==> src/rtl/backward_maccum_arbiter.sv <==
// Round-robin arbiter sharing one backward multiply-accumulate unit among NR requesters.
// Grants are tagged into a small FIFO so results come back to the requester that issued them.
module backward_maccum_arbiter #(
    parameter int NR    = 3,
    parameter int NN    = 7,
    parameter int NC    = 11,
    parameter int WV    = 5,
    parameter int DEPTH = 4,
    localparam int WA   = $clog2(NN) + WV,
    localparam int WT   = $clog2(NR)
) (
    input  logic                     iCLK,
    input  logic                     iRST,
    input  logic [NR-1:0]            iValid_AM_Req,
    output logic [NR-1:0]            oReady_AM_Req,
    input  logic [NR*NC*NN*WV-1:0]   iData_AM_Weight,
    input  logic [NR*NN*WV-1:0]      iData_AM_Delta0,
    output logic                     oValid_BM_Weight,
    input  logic                     iReady_BM_Weight,
    output logic [NC*NN*WV-1:0]      oData_BM_Weight,
    output logic                     oValid_BM_Delta0,
    input  logic                     iReady_BM_Delta0,
    output logic [NN*WV-1:0]         oData_BM_Delta0,
    input  logic                     iValid_AM_Accum2,
    output logic                     oReady_AM_Accum2,
    input  logic [NC*WA-1:0]         iData_AM_Accum2,
    output logic [NR-1:0]            oValid_BM_Accum2,
    input  logic [NR-1:0]            iReady_BM_Accum2,
    output logic [NC*WA-1:0]         oData_BM_Accum2,
    output logic                     oOverrun
);

    localparam int WW = NC * NN * WV;
    localparam int DW = NN * WV;
    localparam int CW = $clog2(DEPTH + 1);
    localparam int PW = (DEPTH > 1) ? $clog2(DEPTH) : 1;

    typedef enum logic {IDLE, ISSUE} state_t;

    state_t        state, state_next;
    logic          w_sent, w_sent_next;
    logic          d_sent, d_sent_next;
    logic [WT-1:0] ptr, ptr_next;
    logic [WT-1:0] g, g_next;
    logic [WT-1:0] pick;
    logic          found;
    logic          w_hs, d_hs, done;
    logic          push, pop;
    logic [CW-1:0] cnt;
    logic [PW-1:0] wr_ptr, rd_ptr;
    logic [WT-1:0] tag_mem [DEPTH];
    logic [WT-1:0] head;
    logic          overrun;

    function automatic logic [PW-1:0] bump(input logic [PW-1:0] p);
        return (p == PW'(DEPTH - 1)) ? '0 : p + 1'b1;
    endfunction

    // First pending request at or after the round-robin pointer, wrapping cyclically.
    always_comb begin
        pick  = ptr;
        found = 1'b0;
        for (int i = 0; i < NR; i++) begin
            if (!found && iValid_AM_Req[(int'(ptr) + i) % NR]) begin
                found = 1'b1;
                pick  = WT'((int'(ptr) + i) % NR);
            end
        end
    end

    always_comb begin
        state_next       = state;
        w_sent_next      = w_sent;
        d_sent_next      = d_sent;
        g_next           = g;
        ptr_next         = ptr;
        oValid_BM_Weight = 1'b0;
        oValid_BM_Delta0 = 1'b0;
        oReady_AM_Req    = '0;
        w_hs             = 1'b0;
        d_hs             = 1'b0;
        done             = 1'b0;
        case (state)
            IDLE: begin
                if (cnt < CW'(DEPTH) && found) begin
                    g_next      = pick;
                    w_sent_next = 1'b0;
                    d_sent_next = 1'b0;
                    state_next  = ISSUE;
                end
            end
            ISSUE: begin
                oValid_BM_Weight = !w_sent;
                oValid_BM_Delta0 = !d_sent;
                w_hs             = oValid_BM_Weight & iReady_BM_Weight;
                d_hs             = oValid_BM_Delta0 & iReady_BM_Delta0;
                w_sent_next      = w_sent | w_hs;
                d_sent_next      = d_sent | d_hs;
                done             = w_sent_next & d_sent_next;
                if (done) begin
                    oReady_AM_Req[g] = 1'b1;
                    ptr_next         = (g == WT'(NR - 1)) ? '0 : g + 1'b1;
                    state_next       = IDLE;
                end
            end
            default: state_next = IDLE;
        endcase
    end

    assign oData_BM_Weight = iData_AM_Weight[int'(g) * WW +: WW];
    assign oData_BM_Delta0 = iData_AM_Delta0[int'(g) * DW +: DW];

    // Results are routed by the oldest outstanding tag; nothing is accepted with no tag.
    assign head             = tag_mem[rd_ptr];
    assign oReady_AM_Accum2 = (cnt != '0) & iReady_BM_Accum2[head];
    assign oData_BM_Accum2  = iData_AM_Accum2;
    assign push             = done;
    assign pop              = iValid_AM_Accum2 & oReady_AM_Accum2;
    assign oOverrun         = overrun;

    always_comb begin
        oValid_BM_Accum2 = '0;
        if (iValid_AM_Accum2 && cnt != '0)
            oValid_BM_Accum2[head] = 1'b1;
    end

    always_ff @(posedge iCLK) begin
        if (push)
            tag_mem[wr_ptr] <= g;
    end

    always_ff @(posedge iCLK) begin
        if (iRST) begin
            state   <= IDLE;
            w_sent  <= 1'b0;
            d_sent  <= 1'b0;
            ptr     <= '0;
            g       <= '0;
            cnt     <= '0;
            wr_ptr  <= '0;
            rd_ptr  <= '0;
            overrun <= 1'b0;
        end else begin
            state  <= state_next;
            w_sent <= w_sent_next;
            d_sent <= d_sent_next;
            ptr    <= ptr_next;
            g      <= g_next;
            if (push)
                wr_ptr <= bump(wr_ptr);
            if (pop)
                rd_ptr <= bump(rd_ptr);
            if (push && !pop)
                cnt <= cnt + 1'b1;
            else if (pop && !push)
                cnt <= cnt - 1'b1;
            if (iValid_AM_Accum2 && cnt == '0)
                overrun <= 1'b1;
        end
    end

endmodule

==> config.mk <==
export PLATFORM = ihp-sg13g2
export DESIGN_NAME = backward_maccum_arbiter
export DESIGN_NICKNAME = d
export VERILOG_FILES = /design/src/rtl/backward_maccum_arbiter.sv
export SDC_FILE = /design/constraint.sdc
export NUM_CORES = 1
export LEC_CHECK = 0
export ABC_AREA = 1
export BUFFER_PORTS_ARGS = -buffer_cell sg13g2_buf_2
export CORE_AREA = 35 35 613 616
export CTS_BUF_LIST = sg13g2_buf_2 sg13g2_buf_4 sg13g2_buf_8
export CTS_CLUSTER_SIZE = 6
export DETAILED_ROUTE_END_ITERATION = 8
export DIE_AREA = 0 0 648 651
export PLACE_DENSITY = 0.3
export SYNTH_ARGS = -nofsm -noshare
export SYNTH_HDL_FRONTEND = slang
export SYNTH_SLANG_ARGS = --single-unit
==> constraint.sdc <==
create_clock -name iCLK -period 1.33 [get_ports iCLK]
set_input_delay 0.266 -clock iCLK [delete_from_list [all_inputs] [get_ports iCLK]]
set_output_delay 0.266 -clock iCLK [all_outputs]
set_load 0.01 [all_outputs]
# Word level (Yosys, flattened, before mapping)
# Memories as Yosys holds them, arrays and structs flattened. A register that Yosys moved wholly into a read port is not among the register bits.
# Cells that the tools add are included.
dict set report word_totals {
  regBits 15
  mem_bits_rw 8
  input_bits 1359
  out_inout_bits 518
  elab_cells 106
  memories 1
}
dict set report op_classes {
  addsub 7
  mul 2
  n_div 3
  n_lt_le_gt_ge 8
  eq_ne 4
  shift 2
  n_mux 42
  n_bitwise 8
  reduce_logical 20
}
# name depth word_bits read_ports rd_clocked_by_memory_dff wr line_no
set mem_list {}
lappend mem_list {tag_mem 4 2 1 1 1 51} ;# logic [WT-1:0] tag_mem [DEPTH];
# operator n
set ops {}
lappend ops {{$shiftx A1155 B12 Y385} 1}
lappend ops {{$shiftx A105 B9 Y35} 1}
lappend ops {{$lt A32 B4 Y1 const B} 3}
lappend ops {{$mod A32 B3 Y32 const B} 2}
lappend ops {{$mod A3 B3 Y32 const B} 1}
lappend ops {{$mux W1} 20}
lappend ops {{$mux W2} 8}
lappend ops {{$mux W3} 5}
lappend ops {{$mul A2 B9 Y11 const B} 1}
lappend ops {{$logic_and A1 B1 Y1} 9}
lappend ops {{$bmux W1 S2} 4}
lappend ops {{$mul A2 B6 Y8 const B} 1}
lappend ops {{$add A2 B1 Y2 const B} 3}
lappend ops {{$eq A2 B2 Y1 const B} 3}
lappend ops {{$logic_not A1 Y1} 6}
lappend ops {{$lt A2 B3 Y1 const B} 2}
lappend ops {{$pmux W1 S2} 3}
lappend ops {{$and A1 B1 Y1} 5}
lappend ops {{$demux W1 S2} 2}
lappend ops {{$ge A2 B1 Y1 const B} 2}
lappend ops {{$reduce_and A2 Y1} 2}
lappend ops {{$add A2 B1 Y3 const B} 1}
lappend ops {{$add A2 B2 Y3 const B} 1}
lappend ops {{$add A3 B1 Y3 const B} 1}
lappend ops {{other kinds (8)} 9}

# Logic depth before layout (Yosys ltp)
# Gate-level depths: netlist of run 1.
dict set report depth {
  word_depth 14
  depth_mapped 15
  depth_no_buf 14
}

# Worst setup path before layout of run 1
# OpenSTA, ideal clock, no wires.
dict set report synth_path {
  path_type {register to register}
  startpoint {reg ptr[0]}
  endpoint {reg g[0]}
  setup_time_ps 124
  t_arrival_ps 1183
  t_required_ps 1206
  setup_slack_ps 23
  stages_incl_launch_ff 15
  n_path_buf 4
  synth_period_minus_slack_ps 1307
  path_cell_list {dfrbpq_1 > buf_8 > nor2_2 > nand2b_2 > buf_8 > nand2_2 > o21ai_1 > buf_4 > nor2b_2 > inv_2 > o21ai_1 > buf_4 > nor2_2 > o21ai_1 > a21oi_1}
}
dict set report synth_via {
  elab_chain_len 13
  elab_cells_between_ends 26
  classes_between {add/sub (2); div (3); mux (15); reduce/logical (6)}
}
# item line_no
set synth_rtl {}
lappend synth_rtl {{start, declared} 43} ;# logic [WT-1:0] ptr, ptr_next;
lappend synth_rtl {{start signal, assigned} 147} ;# ptr <= ptr_next;
lappend synth_rtl {{branches (longest 13 deep; another with $mod A32 B3 Y32)} -}
lappend synth_rtl {{end signal, assigned} 148} ;# g <= g_next;
lappend synth_rtl {{end, declared} 44} ;# logic [WT-1:0] g, g_next;
# Several ways; the timed one is not identified. The select of a mux whose other input is x is not followed.
# A chain may end at the register's enable or synchronous reset.

# Worst setup path in the final report of run 1
dict set report layout_path {
  startpoint {reg g[1]}
  endpoint {out oData_BM_Weight[255]}
}
dict set report layout_via {
  elab_chain_len 2
}
# item line_no
set layout_rtl {}
lappend layout_rtl {{$mul A2 B9 Y11} 110} ;# assign oData_BM_Weight = iData_AM_Weight[int'(g) * WW +: WW];
lappend layout_rtl {{$shiftx A1155 B12 Y385} 110}
lappend layout_rtl {{end, declared} 20} ;# output logic [NC*NN*WV-1:0] oData_BM_Weight,
# Every way passes these cells.

==> summary by stage, run 1 <==
Finish
The final core utilization is 12.7%. Summing all flip-flop and latch instances after layout gives 1230 sq um. The number of standard cells in the final layout excluding fillers is 4073. The filler cells instantiated in the layout total 25700. The layout overhead on the synthesized area is 143%. The number of nets in the finished design is 5422.

The share of post-route cells with drive strength above 1 is 54.8%. The multi-input logic area is 14700 sq um.

Setup path
In this design, the largest share of critical-path delay is due to buffers and inverters. The combined buffer and inverter count along the critical path is 7. The cell that appears most often on the critical path is sg13g2_buf_2. The critical path goes through inv_1 -> nor2_2 -> buf_8 -> buf_8 -> buf_16 -> buf_2 -> buf_2 -> nand2_1 -> nand3_1 -> buf_2.

The endpoint kind of the worst setup timing path is an output port. In this design, the stage delay of the slowest critical-path cell is 0.31 ns. Data arrives at the worst endpoint at 1.51 ns.

STA classifies the critical path startpoint as a flip-flop. The data required time at the worst endpoint is 1.06 ns. The type of the worst setup path is reg -> out.

In this run the worst path has a maximum fanout of 8. The largest individual stage delay along the critical path comes from the cell sg13g2_nand3_1.

Power
The switching power summed over all nets is 11300 uW. The logic gate share of total power is 91.9%. In this run switching power makes up 51.2% of total power. The maximum vdd drop is 13.9 mV. The power share of the sequential group is 5.6%. The internal portion of the total power is 10800 uW. The standby leakage power is 18.3 uW. Of the total power, the clock network draws 2.5%. Dividing total power by cell area gives a power density of 522 nW/um^2.

Die
In this run the horizontal extent of the chip is 648 um. For this design the top-level I/O count stands at 1877. The core area is 332000 sq um. The die outline area is 422000 sq um. The tap cell count is 0. The initial core utilization is 5.23%. The floorplan step set the die height to 651 um. The number of rows in the core area is 152.

Placement
The HPWL after detailed placement is 376000 um. The minimum setup slack after placement is -0.709 ns. The placed instance count is 3988.

At the end of routability-driven placement, the weighted congestion stood at 0.703. In this run the tool buffered the top-level ports with 1700 buffer cells.

Timing
The total count of hold-check failures in the final report was 0. At the pin with the least slew margin, the transition time is 0.446 ns. Setup violations remaining at the end of the flow were counted as 426. The worst max-slew margin expressed relative to the limit is 82.2%.

Based on the critical path, the design can be clocked at up to 563 MHz. Setup repair after global routing could not meet its margin everywhere. The final critical path takes up 134% of the cycle. The final worst hold slack is 0.288 ns.

The worst setup slack after layout is -0.447 ns. Clock skew on the completed layout was measured at 0.0122 ns. The routed design could run at a clock period as short as 1.78 ns.

The count of final max-slew check failures is 0. The number of max-fanout violations in the final report is 0.

Drt
For this run, the detailed router's first-pass iteration total came to 5. In this run the remaining antenna-violating nets after routing total 0. Dividing the detail-routed via count by the number of cells gives 5.94. The DRC violation count after routing is 0. The total wire length after detailed routing is 389000 um. The via count of the routed design is 24200. The average wire per cell in the routed design is 95.6 um. After the first detailed-routing iteration, the DRC count stood at 2272.

Yosys
The number of cells produced by synthesis is 2106. The cell area after synthesis is 17400 sq um. The number of warnings issued by yosys is 1. The mean area per synthesized cell is 8.24 sq um. The number of storage elements in the synthesis netlist is 25.

The most instantiated flip-flop cell in the synthesis netlist is sg13g2_dfrbpq_1. The portion of the post-synthesis area used by sequential elements is 7.05%. The synthesized netlist contains 26 unique library cells.

Global route
The first global-routing pass estimated 447000 um of wire. The initial antenna violation count is 175. Entering global routing, the biggest net connects 9 pins. The via count of the first global-routing pass was 24400. For this run the aggregate overflow at the end of global routing stands at 0. The global-route usage over all layers is 11.3%.

CTS
The tree is rooted in a sg13g2_buf_8. The clock net in this run drives a total of 25 sinks. The maximum buffer depth of the clock tree is 2. TritonCTS built the clock tree. The clock tree synthesis step divided the H-tree into 2 levels. In this run, CTS created clock tree buffers numbering 5. At the later pin of the worst-skew pair, clock insertion delay measures 0.16 ns. The hold-fix buffer count after cts is 0. The clock slew seen by the registers of the worst setup and hold paths is 0.05 ns.

Run status
The final reports fail on negative setup slack. The run finished, with violations left.

Job
Max-cap violations in this run came to 0.

Worst hold path
The worst hold path belongs to the class reg -> reg.
[area by class of cell]
cell class                      instances  area share, %
Timing Repair Buffer                 2168           61.1
Multi-Input combinational cell       1814           34.8
Sequential cell                        25           2.91
Tie cell                               25          0.429
Inverter                               24          0.348
Clock buffer                            5          0.279
Antenna cell                            9          0.116
Clock inverter                          3         0.0386
[timing repair]
item | 4_1_cts | 5_1_grt
endpoints found under the setup margin | 426 | 437
pin swaps | 60 | 58
gates resized for setup | 322 | 316
setup buffers | 41 | 41
[power groups by stage]
stage	Sequential (uW)	Combinational [uW]	Clock, uW
2_1_floorplan	1200	4620	0
3_3_place_gp	1230	17000	0
3_5_place_dp	1230	17000	0
4_1_cts	1230	18900	552
5_1_grt	1240	21600	580
6_report	1220	20300	560
[layout by cell type, fill, tap and decap left out, drive strengths merged]
master / n
buf: 2173
nand2: 1293
nand3: 430
inv: 27
nor2: 26
tiehi: 25
dfrbpq: 25
a21oi: 20
o21ai: 16
nor3: 11
antennanp: 9
nor2b: 9
xnor2: 3
a22oi: 2
nand2b: 2
and2: 1
nor4: 1
[layer usage]
layer / GRT usage (%) / routed length (um) / vias up
Metal1: - / - / 10500
Metal2: 26.3 / 197000 / 12200
Metal3: 18.6 / 174000 / 1222
Metal4: 0.811 / 13500 / 294
Metal5: 0.375 / 5350 / -
[cell usage after synthesis, types with 2 or more instances]
| cell type | count | area, sq um |
|---|---|---|
| sg13g2_nand2_1 | 1287 | 9340 |
| sg13g2_nand3_1 | 430 | 3900 |
| sg13g2_buf_1 | 224 | 1630 |
| sg13g2_dfrbpq_1 | 25 | 1220 |
| sg13g2_nor2_1 | 23 | 167 |
| sg13g2_a21oi_1 | 19 | 172 |
| sg13g2_inv_1 | 18 | 98.0 |
| sg13g2_o21ai_1 | 16 | 145 |
| sg13g2_buf_2 | 13 | 118 |
| sg13g2_nor3_1 | 11 | 99.8 |
| sg13g2_nor2b_1 | 8 | 72.6 |
| sg13g2_nand2_2 | 6 | 65.3 |
| sg13g2_inv_2 | 5 | 36.3 |
| sg13g2_buf_8 | 3 | 70.8 |
| sg13g2_nor2_2 | 3 | 32.7 |
| sg13g2_xnor2_1 | 3 | 43.5 |
| sg13g2_a22oi_1 | 2 | 21.7 |
| sg13g2_buf_4 | 2 | 29.0 |
[worst reg2reg max path, stage by stage (launching register included)]
cell,delay [ns]
sg13g2_dfrbpq_1,0.22
sg13g2_inv_2,0.06
sg13g2_nand2_2,0.08
sg13g2_a21oi_1,0.10
sg13g2_nand2_2,0.05
sg13g2_o21ai_1,0.05
sg13g2_nor2b_2,0.16
sg13g2_inv_2,0.04
sg13g2_o21ai_1,0.16
sg13g2_o21ai_1,0.09
sg13g2_a21oi_1,0.32
[cells by family (layout without fill, tap and decap cells)]
group	after synthesis	count (layout)	share of synthesized area, %
buffers and inverters	266	2200	11.5
DFF	25	25	7.05
xor gates and xnor gates	3	3	0.251
other	1	34	0.0418
AOI/OAI and AO/OA	38	38	2.04
and+or+nand+nor	1773	1773	79.2
[through the flow]
stage	total power, uW	TNS (ns)	instance area [sq um]
2_1_floorplan	5830	0	17500
3_3_place_gp	18300	-113.65	36800
3_5_place_dp	18200	-128.17	36800
4_1_cts	20700	-148.18	39600
5_1_grt	23400	-179.40	42200
6_report	22100	-111.73	42300
[sequential cells by signal, indices dropped and copies added, names as in the netlist, named ones only]
name and flops:
state 1, rd_ptr 2, ptr 2, d_sent 1
cnt 3, tag_mem 8, wr_ptr 2, oOverrun 1
g 2, w_sent 1
[final timing paths]
| path | start | end | slack [ns] | cells past startpoint |
|---|---|---|---|---|
| setup / recovery | g[1] | oData_BM_Weight[255] | -0.45 | 10 |
| hold / removal | tag_mem[0][0] | tag_mem[0][0] | 0.29 | 2 |
| setup reg to reg | ptr[1] | g[1] | -0.22 | 10 |
| hold reg to reg | tag_mem[0][0] | tag_mem[0][0] | 0.29 | 2 |
No activity file was read; power rests on OpenSTA's default activity.
==> run 2: changes to the inputs <==
--- a/config.mk
+++ b/config.mk
@@ -7,11 +7,11 @@
 export LEC_CHECK = 0
 export ABC_AREA = 1
 export BUFFER_PORTS_ARGS = -buffer_cell sg13g2_buf_2
-export CORE_AREA = 35 35 613 616
+export CORE_AREA = 35 35 602 605
 export CTS_BUF_LIST = sg13g2_buf_2 sg13g2_buf_4 sg13g2_buf_8
 export CTS_CLUSTER_SIZE = 6
 export DETAILED_ROUTE_END_ITERATION = 8
-export DIE_AREA = 0 0 648 651
+export DIE_AREA = 0 0 637 640
 export PLACE_DENSITY = 0.3
 export SYNTH_ARGS = -nofsm -noshare
 export SYNTH_HDL_FRONTEND = slang
==> constraint.sdc (replaced) <==
create_clock -name iCLK -period 2 [get_ports iCLK]
set_input_delay 0.4 -clock iCLK [delete_from_list [all_inputs] [get_ports iCLK]]
set_output_delay 0.4 -clock iCLK [all_outputs]
set_load 0.01 [all_outputs]
==> summary by stage, run 2 (synthesis results as in run 1) <==
Run status
The run finished with clean final reports.

Placement
The placed instance count came to 3898 (-2.3%). The minimum setup slack after placement was -0.347 ns (+0.362 ns). The final estimated routing congestion in global placement is 0.705 (+0.27%). The number of buffers inserted by port buffering was 1700 (unchanged). The placed cell area was 34600 sq um (-5.8%). The HPWL after detailed placement came to 364000 um (-3.1%).

Global route
The pin count of the biggest net entering global routing was 9 (unchanged). The global-route wire length before repair is 430000 um (-3.8%). The global-route usage over all layers was 11.3% (-0.029 points). The via count of the first global-routing pass was 23700 (-2.7%). The initial antenna violation count is 150 (-14%). The total congestion overflow after global routing was 0 (unchanged).

Timing
The worst setup slack after layout was 0.0252 ns (+0.472 ns). The number of max-fanout violations in the final report is 0 (unchanged). The final worst clock skew is 0.00297 ns (-0.00921 ns). The slew at the pin closest to its max-slew limit is 0.510 ns (+0.0641 ns). Setup repair after global routing could not meet its margin everywhere.

The smallest clock period supported by the final layout is computed as 1.97 ns. The total negative setup slack was 0 ns (+111.73 ns). The count of endpoints failing setup in the final report is 0 (-100%). The final worst hold slack is 0.291 ns (+0.00379 ns).

Static timing analysis puts the maximum clock frequency at 506 MHz. The total count of hold-check failures in the final report is 0 (unchanged). The ratio of final minimum period to clock period is 98.7%. The worst max-slew margin expressed relative to the limit is 79.6% (-2.6 points). The count of final max-slew check failures is 0 (unchanged).

Finish
The layout overhead on the synthesized area is 104%. The share of post-route cells with drive strength above 1 is 48.8% (-6.0 points). Leaving out fill and tap cells, the most frequent cells in the layout are sg13g2_buf_2 (1757), sg13g2_nand2_1 (1270), sg13g2_nand3_1 (430). The number of standard cells in the final layout excluding fillers is 3922 (-3.7%). The number of flip-flops in the largest register is 8 (unchanged).

The number of nets in the finished design is 5270 (-2.8%). The most common cell after layout, fill and taps aside is sg13g2_buf_2. The largest register by flop count is tag_mem. The final instance area was 35400 sq um (-16%). The largest registers in the layout are tag_mem: 8 flops, cnt: 3 flops.

Die
The number of rows in the core area is 150 (-1.3%). The number of top-level pins was 1877 (unchanged). The horizontal die dimension is 637 um (-1.7%). The tap cell count is 0 (unchanged). The die outline area was 408000 sq um (-3.4%). The core area is 321000 sq um (-3.2%). The vertical extent of the die was 640 um (-1.7%).

The initial core utilization is 5.40% (+0.17 points).

CTS
The clock tree root buffer cell is sg13g2_buf_8. The total number of clock tree sinks is 25 (unchanged). The maximum buffer depth of the clock tree came to 2 (unchanged).

The hold-fix buffer count after cts was 0 (unchanged). The CTS buffer count was 5 (unchanged). The number of H-tree levels came to 2 (unchanged).

TritonCTS built the clock tree. The clock latency on the worst-skew pair was 0.15 ns (about the same). The clock slew seen by the registers of the worst setup and hold paths came to 0.03 ns (-0.02 ns).

Drt
The wire length the detailed router placed on Metal2 is 184000 um (-6.6%). The total Metal3 wirelength after detailed routing is 175000 um (+0.45%). The average wire per cell in the routed design was 95.9 um (+0.32%). The total wire length after detailed routing is 376000 um (-3.4%). The DRC violation count after routing came to 0 (unchanged). The remaining antenna violation count is 0 (unchanged). The initial detailed-routing violation count was 2069 (-8.9%). The via count of the routed design is 23600 (-2.3%). The ratio of routed vias to standard cells was 6.03 (+1.5%). The number of search-and-repair iterations in the first detailed-routing pass was 5 (unchanged).

The routed length on Metal4 is 13500 um (+0.30%).

Setup path
The critical path goes through inv_4 -> nor2_2 -> buf_8 -> buf_8 -> buf_8 -> buf_8 -> buf_8 -> nand2_1 -> nand3_1 -> buf_2. Among the stages of the critical path, the cell type that occurs most often is sg13g2_buf_8. The internal reg-to-reg setup slack is 0.51 ns (+0.73 ns). The cell type of the slowest stage on the worst timing path is sg13g2_nand3_1. STA classifies the critical path endpoint as an output port. The delay of the slowest cell on the worst path is 0.42 ns (+0.11 ns). The data required time at the worst endpoint came to 1.60 ns (+0.54 ns). The worst setup path is of the reg -> out kind. The worst path arrival time is 1.57 ns (+0.06 ns).

The worst-path maximum fanout was 7 (-1). The kind of launch point of the worst setup path is a flip-flop. The startpoint identified for the worst register-to-register timing path is ptr[0].

The start point of the critical path is g[1].

Power
The maximum vdd drop is 11.3 mV (-19%). The standby leakage power is 17.9 uW (-2.2%). The power density normalized to cell area was 333 nW/um^2 (-36%).

Worst hold path
The path class of the lowest-slack min-delay path is reg -> reg. The source of the worst hold timing path is oOverrun.

Job
The number of violations of the max-capacitance limit is 0 (unchanged).
-- run 2: layout make-up --
type,instances,area (sq um)
inverters,24,152
multi-input cells,1814,14200
clock buffers,5,118
diodes,10,54.4
repair buffers,2016,19500
clock inverters,3,16.3
tie cells,25,181
flip-flops and latches,25,1230
fillers,25200,286000
-- run 2: layer usage --
layer	track usage [%]	share of wire [%]
Metal2	25.4	49
Metal3	19.3	46
Metal4	0.764	3.6
Metal5	0.273	1.1
-- run 2: path summary, 6_finish.rpt --
| path | to | cells past startpoint |
|---|---|---|
| setup / recovery | oData_BM_Weight[236] | 10 |
| setup reg to reg | g[1] | 9 |
| hold / removal | oOverrun | 2 |
| hold reg to reg | oOverrun | 2 |
-- run 2: stage by stage --
step                      utilization (%)  total power [uW]
after floorplan                         -              3870
after global placement               10.8             11400
after detailed placement             10.8             11300
after CTS                            10.9             11800
after global routing                 11.0             12600
final                                11.0             11800
-- run 2: critical path: cells and delay by family (launching register included) --
| family | cells | cell delay (ns) |
|---|---|---|
| buffers and inverters | 7 | 0.68 |
| AND/OR/NAND/NOR | 3 | 0.52 |
| flip-flops | 1 | 0.22 |
-- run 2: repair_timing --
item                                    4_1_cts  5_1_grt
gates resized for setup                      49       59
setup buffers                                 4        3
pin swaps                                    10       12
endpoints found under the setup margin      412       95
-- run 2: where the power goes --
| part | internal, uW | switching (uW) |
|---|---|---|
| Combinational | 3770 | 6850 |
| Clock | 190 | 144 |
| Sequential | 777 | 45.3 |
| Total | 4740 | 7040 |
==> run 3: changes to the inputs <==
--- a/config.mk
+++ b/config.mk
@@ -12,6 +12,7 @@
 export CTS_CLUSTER_SIZE = 6
 export DETAILED_ROUTE_END_ITERATION = 8
 export DIE_AREA = 0 0 637 640
+export GPL_TIMING_DRIVEN = 0
 export PLACE_DENSITY = 0.3
 export SYNTH_ARGS = -nofsm -noshare
 export SYNTH_HDL_FRONTEND = slang
==> summary by stage, run 3 (synthesis results as in run 1) <==
Run status
The flow ran to the end, but the final reports show violations. The final reports fail on max-fanout violations.

Die
The core area is 321000 sq um (unchanged). The number of top-level pins is 1877 (unchanged). The number of rows in the core area is 150 (unchanged). The die outline area is 408000 sq um (unchanged). The initial core utilization is 5.40% (unchanged). The vertical extent of the die was 640 um (unchanged). The tap cell count is 0 (unchanged).

The horizontal die dimension came to 637 um (unchanged).

Placement
The placed instance count is 4056 (+4.1%). The number of buffers inserted by port buffering is 1787 (+5.1%). The HPWL after detailed placement is 383000 um (+5.2%). The final estimated routing congestion in global placement is 0.700 (-0.74%).

The placed cell area is 34800 sq um (+0.32%). The minimum setup slack after placement is -1.65 ns (-1.30 ns).

Power
The maximum vdd drop was 6.71 mV (-40%). The standby leakage power came to 17.7 uW (-0.99%). The power density normalized to cell area was 346 nW/um^2 (+4.0%).

Drt
The wire length the detailed router placed on Metal2 is 194000 um (+6.0%). The number of search-and-repair iterations in the first detailed-routing pass is 5 (unchanged). The total Metal3 wirelength after detailed routing is 182000 um (+4.4%). The via count of the routed design is 24600 (+3.9%).

The remaining antenna violation count is 0 (unchanged). The routed length on Metal4 was 15900 um (+17%). The DRC violation count after routing is 0 (unchanged).

The total wire length after detailed routing came to 397000 um (+5.7%). The ratio of routed vias to standard cells is 5.96 (-1.1%). The average wire per cell in the routed design was 96.5 um (+0.61%).

The initial detailed-routing violation count came to 2337 (+13%).

Job
The number of violations of the max-capacitance limit is 0 (unchanged).

Finish
The final core utilization is 12.1% (+1.1 points). The number of flip-flops in the largest register is 8 (unchanged). The top cell types in the final layout, fill and taps aside, are sg13g2_buf_2 (1782), sg13g2_nand2_1 (1172), sg13g2_nand3_1 (430). The largest registers in the layout are tag_mem: 8 flops, cnt: 3 flops.

Relative to the synthesized area, the layout overhead comes to 125%. The largest register by flop count is tag_mem. The number of nets in the finished design is 5456 (+3.5%). The most common cell after layout, fill and taps aside is sg13g2_buf_2. The count of filler cells inserted in the layout is 25100 (-0.36%).

The multi-input logic area is 14600 sq um (+2.5%). The sequential cell area is 1230 sq um (unchanged). The number of standard cells in the final layout excluding fillers was 4120 (+5.0%).

The share of post-route cells with drive strength above 1 is 52.3% (+3.5 points). The final instance area is 39000 sq um (+10%).

Worst hold path
The path class of the lowest-slack min-delay path is reg -> reg.

CTS
The clock slew seen by the registers of the worst setup and hold paths came to 0.03 ns (about the same). The maximum buffer depth of the clock tree was 2 (unchanged). The clock latency on the worst-skew pair is 0.15 ns (about the same). The total number of clock tree sinks is 25 (unchanged). The clock tree root buffer cell is sg13g2_buf_8. The hold-fix buffer count after cts is 0 (unchanged). The CTS tree is built. The CTS buffer count is 5 (unchanged). The number of H-tree levels is 2 (unchanged).

Global route
The pin count of the biggest net entering global routing came to 9 (unchanged). The total congestion overflow after global routing is 0 (unchanged). The initial antenna violation count is 146 (-2.7%). The global-route usage over all layers is 11.9% (+0.62 points). The via count of the first global-routing pass is 24300 (+2.5%).

The global-route wire length before repair was 450000 um (+4.8%).

Setup path
The endpoint kind of the worst setup timing path is an output port. The worst-path maximum fanout is 8 (+1). The critical path is of the reg -> out type. STA classifies the critical path startpoint as a flip-flop.

The worst path arrival time is 1.54 ns (-0.03 ns). The data required time at the worst endpoint is 1.60 ns (about the same).

Timing
The count of endpoints failing setup in the final report was 0 (unchanged). The ratio of final minimum period to clock period is 97.2% (-1.6 points). Setup repair after global routing could not meet its margin everywhere. The worst max-slew margin expressed relative to the limit is 80.8% (+1.1 points). The highest attainable clock frequency is 515 MHz (+1.6%).

The clock period minus final worst setup slack was 1.94 ns (-0.0312 ns). The total count of hold-check failures in the final report was 0 (unchanged). The total negative setup slack is 0 ns (unchanged). The count of final max-slew check failures is 0 (unchanged). The final worst clock skew was 0.00363 ns (+0.000659 ns). The slew at the pin closest to its max-slew limit is 0.482 ns (-0.0286 ns). The worst setup slack after layout came to 0.0564 ns (+0.0312 ns). The number of max-fanout violations in the final report is 1 (+1).
-- run 3: worst paths after layout --
check	from	end	slack, ns	cells after the start
setup reg to reg	ptr[1]	g[1]	0.55	14
setup / recovery	g[0]	oData_BM_Weight[39]	0.06	9
hold reg to reg	oOverrun	oOverrun	0.29	2
hold / removal	oOverrun	oOverrun	0.29	2
-- run 3: metal layers --
layer | up-vias | share of wire [%] | track usage, %
Metal5 | - | 1.2 | 0.428
Metal4 | 251 | 4.0 | 0.864
Metal3 | 1320 | 46 | 20.0
Metal2 | 12400 | 49 | 27.0
Metal1 | 10600 | - | -
-- run 3: layout make-up --
type                            instances  area share (%)
Timing Repair Buffer                 1970            51.3
Multi-Input combinational cell       1814            37.3
Buffer                                232            6.73
Sequential cell                        25            3.15
Tie cell                               25           0.465
Inverter                               24           0.400
Antenna cell                           22           0.307
Clock buffer                            5           0.302
Clock inverter                          3          0.0418
-- run 3: metrics by stage --
stage,hold WS [ns],total power [uW]
after global routing,0.309,14400
after floorplan,0.268,3870
after detailed placement,0.286,11600
after CTS,0.296,12900
after global placement,0.285,11200
final,0.292,13500
-- run 3: timing repair --
action                     CTS  global route
setup endpoints to repair  424           331
pin swaps                   34            49
hold endpoints to repair     0             0
resized for setup          419           218
setup buffers               26            20
-- run 3: worst max-delay path: stages (launching register included) --
cell	delay, ns
sg13g2_dfrbpq_2	0.24
sg13g2_nor2_2	0.08
sg13g2_buf_16	0.10
sg13g2_buf_16	0.08
sg13g2_buf_8	0.09
sg13g2_buf_1	0.14
sg13g2_buf_2	0.17
sg13g2_nand2_1	0.05
sg13g2_nand3_1	0.26
sg13g2_buf_2	0.18
-- run 3: where the power goes --
part	internal, uW	switching, uW
combinational	4650	7700
sequential	777	32.6
clock	190	142
